File: src/rtl/prefix_addsub_pipe_pkg.sv
// prefix_addsub_pipe_pkg: shared gp pair type, clog2 helper and default prefix depth for the add/sub pipeline
package prefix_addsub_pipe_pkg;
  typedef struct packed {
    logic g;
    logic p;
  } gp_t;
  function automatic int clog2(input int n);
    int r;
    r = 0;
    while ((1 << r) < n) r++;
    return r;
  endfunction
  localparam int LEVELS = clog2(16);
endpackage

File: src/rtl/prefix_addsub_pipe_prefix_level.sv
// prefix_level: one Kogge-Stone level, gp_in -> gp_out combining each position with the one DIST below
module prefix_level
  import prefix_addsub_pipe_pkg::*;
#(
  parameter int WIDTH = 16,
  parameter int DIST = 1
) (
  input  gp_t [WIDTH-1:0] gp_in,
  output gp_t [WIDTH-1:0] gp_out
);
  for (genvar i = 0; i < WIDTH; i++) begin : g_b
    if (i < DIST) begin : g_pass
      assign gp_out[i] = gp_in[i];
    end else begin : g_op
      assign gp_out[i] = {gp_in[i].g | gp_in[i].p & gp_in[i-DIST].g, gp_in[i].p & gp_in[i-DIST].p};
    end
  end
endmodule

File: src/rtl/prefix_addsub_pipe.sv
// prefix_addsub_pipe: pipelined Kogge-Stone add/sub; in: valid/ready,a,b,cin,sub,tag; out: valid/ready,sum{cout,s},ovf,zero,tag
module prefix_addsub_pipe
  import prefix_addsub_pipe_pkg::*;
#(
  parameter int WIDTH = 16,
  parameter int PIPE = 1,
  parameter int TAG_W = 4
) (
  input  logic             clk,
  input  logic             rst,
  input  logic             in_valid,
  output logic             in_ready,
  input  logic [WIDTH-1:0] in_a,
  input  logic [WIDTH-1:0] in_b,
  input  logic             in_cin,
  input  logic             in_sub,
  input  logic [TAG_W-1:0] in_tag,
  output logic             out_valid,
  input  logic             out_ready,
  output logic [WIDTH:0]   out_sum,
  output logic             out_ovf,
  output logic             out_zero,
  output logic [TAG_W-1:0] out_tag
);
  localparam int LV = clog2(WIDTH);
  logic stall, v0, c_r, fv, fm, cout;
  logic [WIDTH-1:0] a_r, b_r, px, fp, cy, s, unused_p;
  logic [TAG_W-1:0] t0, ft;
  gp_t [WIDTH-1:0] gp0, pf;
  assign stall = out_valid & ~out_ready;
  assign in_ready = ~stall;
  always_ff @(posedge clk)
    if (rst) v0 <= 1'b0;
    else if (!stall) begin
      v0 <= in_valid;
      a_r <= in_a;
      b_r <= in_sub ? ~in_b : in_b;
      c_r <= in_sub ^ in_cin;
      t0 <= in_tag;
    end
  assign px = a_r ^ b_r;
  always_comb begin
    gp0[0] = {c_r, 1'b0};
    for (int i = 1; i < WIDTH; i++) gp0[i] = {a_r[i-1] & b_r[i-1], px[i-1]};
  end
  for (genvar k = 0; k < LV; k++) begin : g_lv
    gp_t [WIDTH-1:0] gi, gc, go;
    logic [WIDTH-1:0] pi, po;
    logic mi, mo, vi, vo;
    logic [TAG_W-1:0] ti, tq;
    if (k == 0) begin : g_first
      assign {vi, gi, pi, mi, ti} = {v0, gp0, px, a_r[WIDTH-1] & b_r[WIDTH-1], t0};
    end else begin : g_next
      assign {vi, gi, pi, mi, ti} = {g_lv[k-1].vo, g_lv[k-1].go, g_lv[k-1].po, g_lv[k-1].mo, g_lv[k-1].tq};
    end
    prefix_level #(.WIDTH(WIDTH), .DIST(1 << k)) u_lvl (.gp_in(gi), .gp_out(gc));
    if (PIPE != 0 || k == LV - 1) begin : g_reg
      always_ff @(posedge clk)
        if (rst) vo <= 1'b0;
        else if (!stall) begin
          vo <= vi;
          go <= gc;
          po <= pi;
          mo <= mi;
          tq <= ti;
        end
    end else begin : g_comb
      assign {vo, go, po, mo, tq} = {vi, gc, pi, mi, ti};
    end
  end
  assign {fv, pf, fp, fm, ft} = {g_lv[LV-1].vo, g_lv[LV-1].go, g_lv[LV-1].po, g_lv[LV-1].mo, g_lv[LV-1].tq};
  always_comb
    for (int i = 0; i < WIDTH; i++) {cy[i], unused_p[i]} = pf[i];
  assign s = fp ^ cy;
  assign cout = fm | fp[WIDTH-1] & cy[WIDTH-1];
  always_ff @(posedge clk)
    if (rst) begin
      out_valid <= 1'b0;
      out_sum <= '0;
      out_ovf <= 1'b0;
      out_zero <= 1'b0;
      out_tag <= '0;
    end else if (!stall) begin
      out_valid <= fv;
      if (fv) begin
        out_sum <= {cout, s};
        out_ovf <= cout ^ cy[WIDTH-1];
        out_zero <= ~|s;
        out_tag <= ft;
      end
    end
endmodule
File: config.mk
export PLATFORM = ihp-sg13g2
export DESIGN_NAME = prefix_addsub_pipe
export DESIGN_NICKNAME = d
export VERILOG_FILES = /design/src/rtl/prefix_addsub_pipe_pkg.sv /design/src/rtl/prefix_addsub_pipe_prefix_level.sv /design/src/rtl/prefix_addsub_pipe.sv
export SDC_FILE = /design/constraint.sdc
export NUM_CORES = 1
export LEC_CHECK = 0
export BUFFER_PORTS_ARGS = -buffer_cell sg13g2_buf_4
export CORE_UTILIZATION = 60
export DETAILED_ROUTE_END_ITERATION = 10
export PLACE_DENSITY_LB_ADDON = 0.3
export SETUP_SLACK_MARGIN = 0.02
export SYNTH_ARGS = -nofsm -noshare
export SYNTH_HDL_FRONTEND = slang
export SYNTH_SLANG_ARGS = --single-unit
File: constraint.sdc
create_clock -name clk -period 2.71 [get_ports clk]
set_clock_uncertainty 0.1 [all_clocks]
set_input_delay 0.542 -clock clk [delete_from_list [all_inputs] [get_ports clk]]
set_output_delay 0.542 -clock clk [all_outputs]
set_load 0.05 [all_outputs]
==> tab_implementation.tex <==
\begin{tabular}{lr}
\hline
Metric & Value \\
\hline
\multicolumn{2}{l}{\textbf{Finish}} \\
\quad Layout fillers & 1338 \\
\quad Final-stage net count & 1308 \\
\quad Synthesis-to-layout area growth & 20.0\% \\
\quad Inserted Diodes & 0 \\
\quad Share of layout cells above drive strength 1 & 10.7\% \\
\multicolumn{2}{l}{\textbf{Yosys}} \\
\quad Largest family of logic cells by synthesized area & simple AND/OR/NAND/NOR gates \\
\quad Gate count of the mapped netlist & 886 \\
\quad Post-synthesis cell type with the largest combined area & sg13g2\_dfrbpq\_1 \\
\quad Area contributors post-synth & sg13g2\_dfrbpq\_1, sg13g2\_mux2\_1, sg13g2\_o21ai\_1 \\
\quad Post-synthesis xor/xnor area fraction & 3.62\% \\
\quad Top cell type's share of synthesized area & between 60\% and 70\% \\
\quad Most used standard cell by instance count after synthesis & sg13g2\_dfrbpq\_1 \\
\quad Post-synthesis cell area & 19700 um2 \\
\quad Most instantiated flip-flop cell in the synthesis netlist & sg13g2\_dfrbpq\_1 \\
\quad Post-synthesis sequential element count & 248 \\
\quad Share of cell area taken by muxes after synthesis & 9.23\% \\
\quad Number of warnings issued by yosys & 1 \\
\quad Simple-gate area share of the yosys netlist & 10.4\% \\
\quad Share of the synthesized area in compound gates (AO/OA/AOI/OAI) & 8.81\% \\
\quad Most used standard cells in the synthesized netlist & sg13g2\_dfrbpq\_1, sg13g2\_mux2\_1, sg13g2\_o21ai\_1 \\
\quad Mean area per synthesized cell & 22.2 um2 \\
\quad Register area share after synthesis & 61.8\% \\
\quad Post-synthesis cell type count & 30 \\
\multicolumn{2}{l}{\textbf{Timing}} \\
\quad Max frequency & 0.539 GHz \\
\quad Smallest hold slack & roughly 0.18 ns \\
\quad Unrepaired setup endpoints after global routing & false \\
\quad Final number of hold-violating endpoints & 0 \\
\quad Relative slew margins & 86.6\% \\
\quad Share of the clock period used by the worst path & approximately two thirds \\
\quad Transition time at the pin with the least slew margin & 0.336 ns \\
\quad Final critical-path required period & 1.86 ns \\
\quad Slew Viols, Final & 0 \\
\quad Number of max-fanout violations in the final report & 0 \\
\quad Final count of negative-setup-slack endpoints & 0 \\
\quad Post-route setup TNS & 0 ns \\
\multicolumn{2}{l}{\textbf{Power}} \\
\quad Power density over the cells & 416 nW/um2 \\
\quad Static leakage & a little under 700 nW \\
\quad Peak VDD IR & roughly 16 mV \\
\quad Total design power & 9.81 mW \\
\multicolumn{2}{l}{\textbf{Clock network}} \\
\quad CTS clk-pin slew, worst paths & 0.02 ns \\
\quad Clock sinks & between 200 and 250 \\
\quad CTS tree & built \\
\quad Root Driver & sg13g2\_buf\_8 \\
\quad Number of cells upsized or downsized after cts & 0 \\
\quad Cts-stage hold buffer count & 0 \\
\quad Clock buffers created by TritonCTS & 40 \\
\quad H-tree Lvls & 3 \\
\quad Setup bufs post-CTS & 0 \\
\quad Clock latency reported for the late side of the worst-skew pair & 0.29 ns \\
\quad Max Root-Sink Buffers & 3 \\
\multicolumn{2}{l}{\textbf{Placed design}} \\
\quad Estimated wirelength of the detail-placed design & around 21000 um \\
\quad Gp weighted congestion & 0.503 \\
\quad Quantity of I/O buffers inserted on ports & between 60 and 70 \\
\multicolumn{2}{l}{\textbf{Worst setup path}} \\
\quad Critical path required time & 2.07 ns \\
\quad Top fanout value on the critical path & 8 \\
\quad Data arrival time at the worst-slack endpoint & around 1.2 ns \\
\quad Worst reg2reg path startpoint & out\_valid \\
\quad Critical Path Start Type & input port \\
\quad Origin of the worst setup path & out\_ready \\
\quad CP endpoint kind & primary output \\
\quad Critical path type & in2out \\
\multicolumn{2}{l}{\textbf{Run}} \\
\quad Max-Cap Viols & 0 \\
\multicolumn{2}{l}{\textbf{Floorplanning}} \\
\quad Top-level I/O count & 67 \\
\quad Total number of placement rows & between 40 and 50 \\
\quad Starting utilization of the core area & about three fifths \\
\quad Width of the chip & $\sim$220 um \\
\quad Die height & about 220 um \\
\quad Core region area & 32100 um2 \\
\quad Inserted tap cell count & 0 \\
\quad Die footprint & 46600 um2 \\
\multicolumn{2}{l}{\textbf{Detailed routing}} \\
\quad WL/cell & approximately 22 um \\
\quad Via-per-instance ratio & 5.20 \\
\quad Remaining routing DRC violations & 0 \\
\quad Overall via count from detail\_route & 6581 \\
\quad Pre-Repair DR Iteration Count & 4 \\
\quad Starting DRT DRC Count & roughly 240 \\
\quad Number of nets with antenna violations after routing & 0 \\
\quad Final routed wirelength across all metal layers & between 20000 and 30000 um \\
\multicolumn{2}{l}{\textbf{GRT}} \\
\quad First-pass GRT wire length & 44800 um \\
\quad Pin count of the biggest net entering global routing & 9 \\
\quad GRT Util Overall & 8.13\% \\
\quad Vias in the first global route & a little over 7000 \\
\quad Remaining global-route overflow & 0 \\
\quad Antenna violations before repair & 0 \\
\multicolumn{2}{l}{\textbf{Run status}} \\
\quad Status & finished clean \\
\multicolumn{2}{l}{\textbf{Worst hold path}} \\
\quad Hold crit path type & reg2reg \\
\quad Hold\_sp & g\_lv[2].go[29] \\
\hline
\end{tabular}
-- registers in the layout, indices dropped and copies added, names as in the netlist, 3 cells and up --
register and cells:
g_lv.go 82, g_lv.po 48, out_sum 17, a_r 16, b_r 16, cy 16
fp 16, g_lv.tq 12, ft 4, g_lv.ti 4, out_tag 4, g_lv.mo 3
g_lv.vo 3
-- power breakdown --
| part | switching (mW) | internal (mW) |
|---|---|---|
| Clock | 1.00 | 1.96 |
| Sequential | 0.314 | 5.78 |
| Combinational | 0.352 | 0.405 |
| Total | 1.67 | 8.14 |
-- metal layers --
metal   vias to the layer above  global-route usage, %  routed length (um)
Metal5                        -                      0                   0
Metal4                        0                      0                 213
Metal3                       43                   12.6               11700
Metal2                     2795                   20.7               15800
Metal1                     3743                      -                   -
-- logic make-up after synthesis --
family,Yosys count
and+or+nand+nor,234
DFF,248
AOI/OAI and AO/OA,180
xor gates and xnor gates,49
buffers and inverters,74
other,1
muxes,100
-- path summary, 6_finish.rpt --
path | to | slack, ns | depth (start not counted)
min reg2reg | g_lv[2].go[29] | 0.18 | 2
max | in_ready | 0.85 | 5
max reg2reg | g_lv[0].go[18] | 1.05 | 8
min | g_lv[2].go[29] | 0.18 | 2
-- cells in the final DEF (no fill, tap or decap), types with 3 or more instances in the layout --
master / netlist / final
sg13g2_xnor2_1: 32 / 32
sg13g2_buf_4: 5 / 67
sg13g2_nand3_1: 21 / 21
sg13g2_and2_1: 15 / 15
sg13g2_a21o_1: 27 / 27
sg13g2_o21ai_1: 93 / 93
sg13g2_nand2_1: 89 / 89
sg13g2_buf_8: 31 / 9
sg13g2_dfrbpq_1: 248 / 248
sg13g2_buf_16: 3 / 32
sg13g2_nor3_2: 21 / 21
sg13g2_inv_1: 24 / 24
sg13g2_xor2_1: 17 / 17
sg13g2_mux2_1: 100 / 100
sg13g2_nor3_1: 26 / 26
sg13g2_buf_1: 4 / 72
sg13g2_nor2_1: 51 / 51
sg13g2_nor4_1: 3 / 3
sg13g2_tiehi: 1 / 248
sg13g2_a21oi_1: 60 / 60
-- final cells by class --
class	instances	area, um2	area share (%)
inverters	25	165	0.700
multi-input cells	563	6310	26.7
tie cells	248	1800	7.63
clock buffers	41	1660	7.05
repair buffers	140	1500	6.38
flip-flops and latches	248	12100	51.5
-- metrics by stage --
step           setup slack [ns]  std cells  area, um2  util (%)
4_1_cts                   0.847       1265      23600      73.6
3_5_place_dp              0.675       1224      21900      68.4
3_3_place_gp              0.728       1224      21900      68.4
2_1_floorplan              1.33       1133      21400         -
6_report                  0.855       1265      23600      73.6
5_1_grt                   0.814       1265      23600      73.6
-- critical path, cell delays in order --
cell and delay, ns:
sg13g2_buf_4 0.06, sg13g2_nor2b_2 0.26, sg13g2_inv_16 0.06, sg13g2_buf_1 0.15, sg13g2_buf_4 0.14
(Power assumes the default switching activity.)
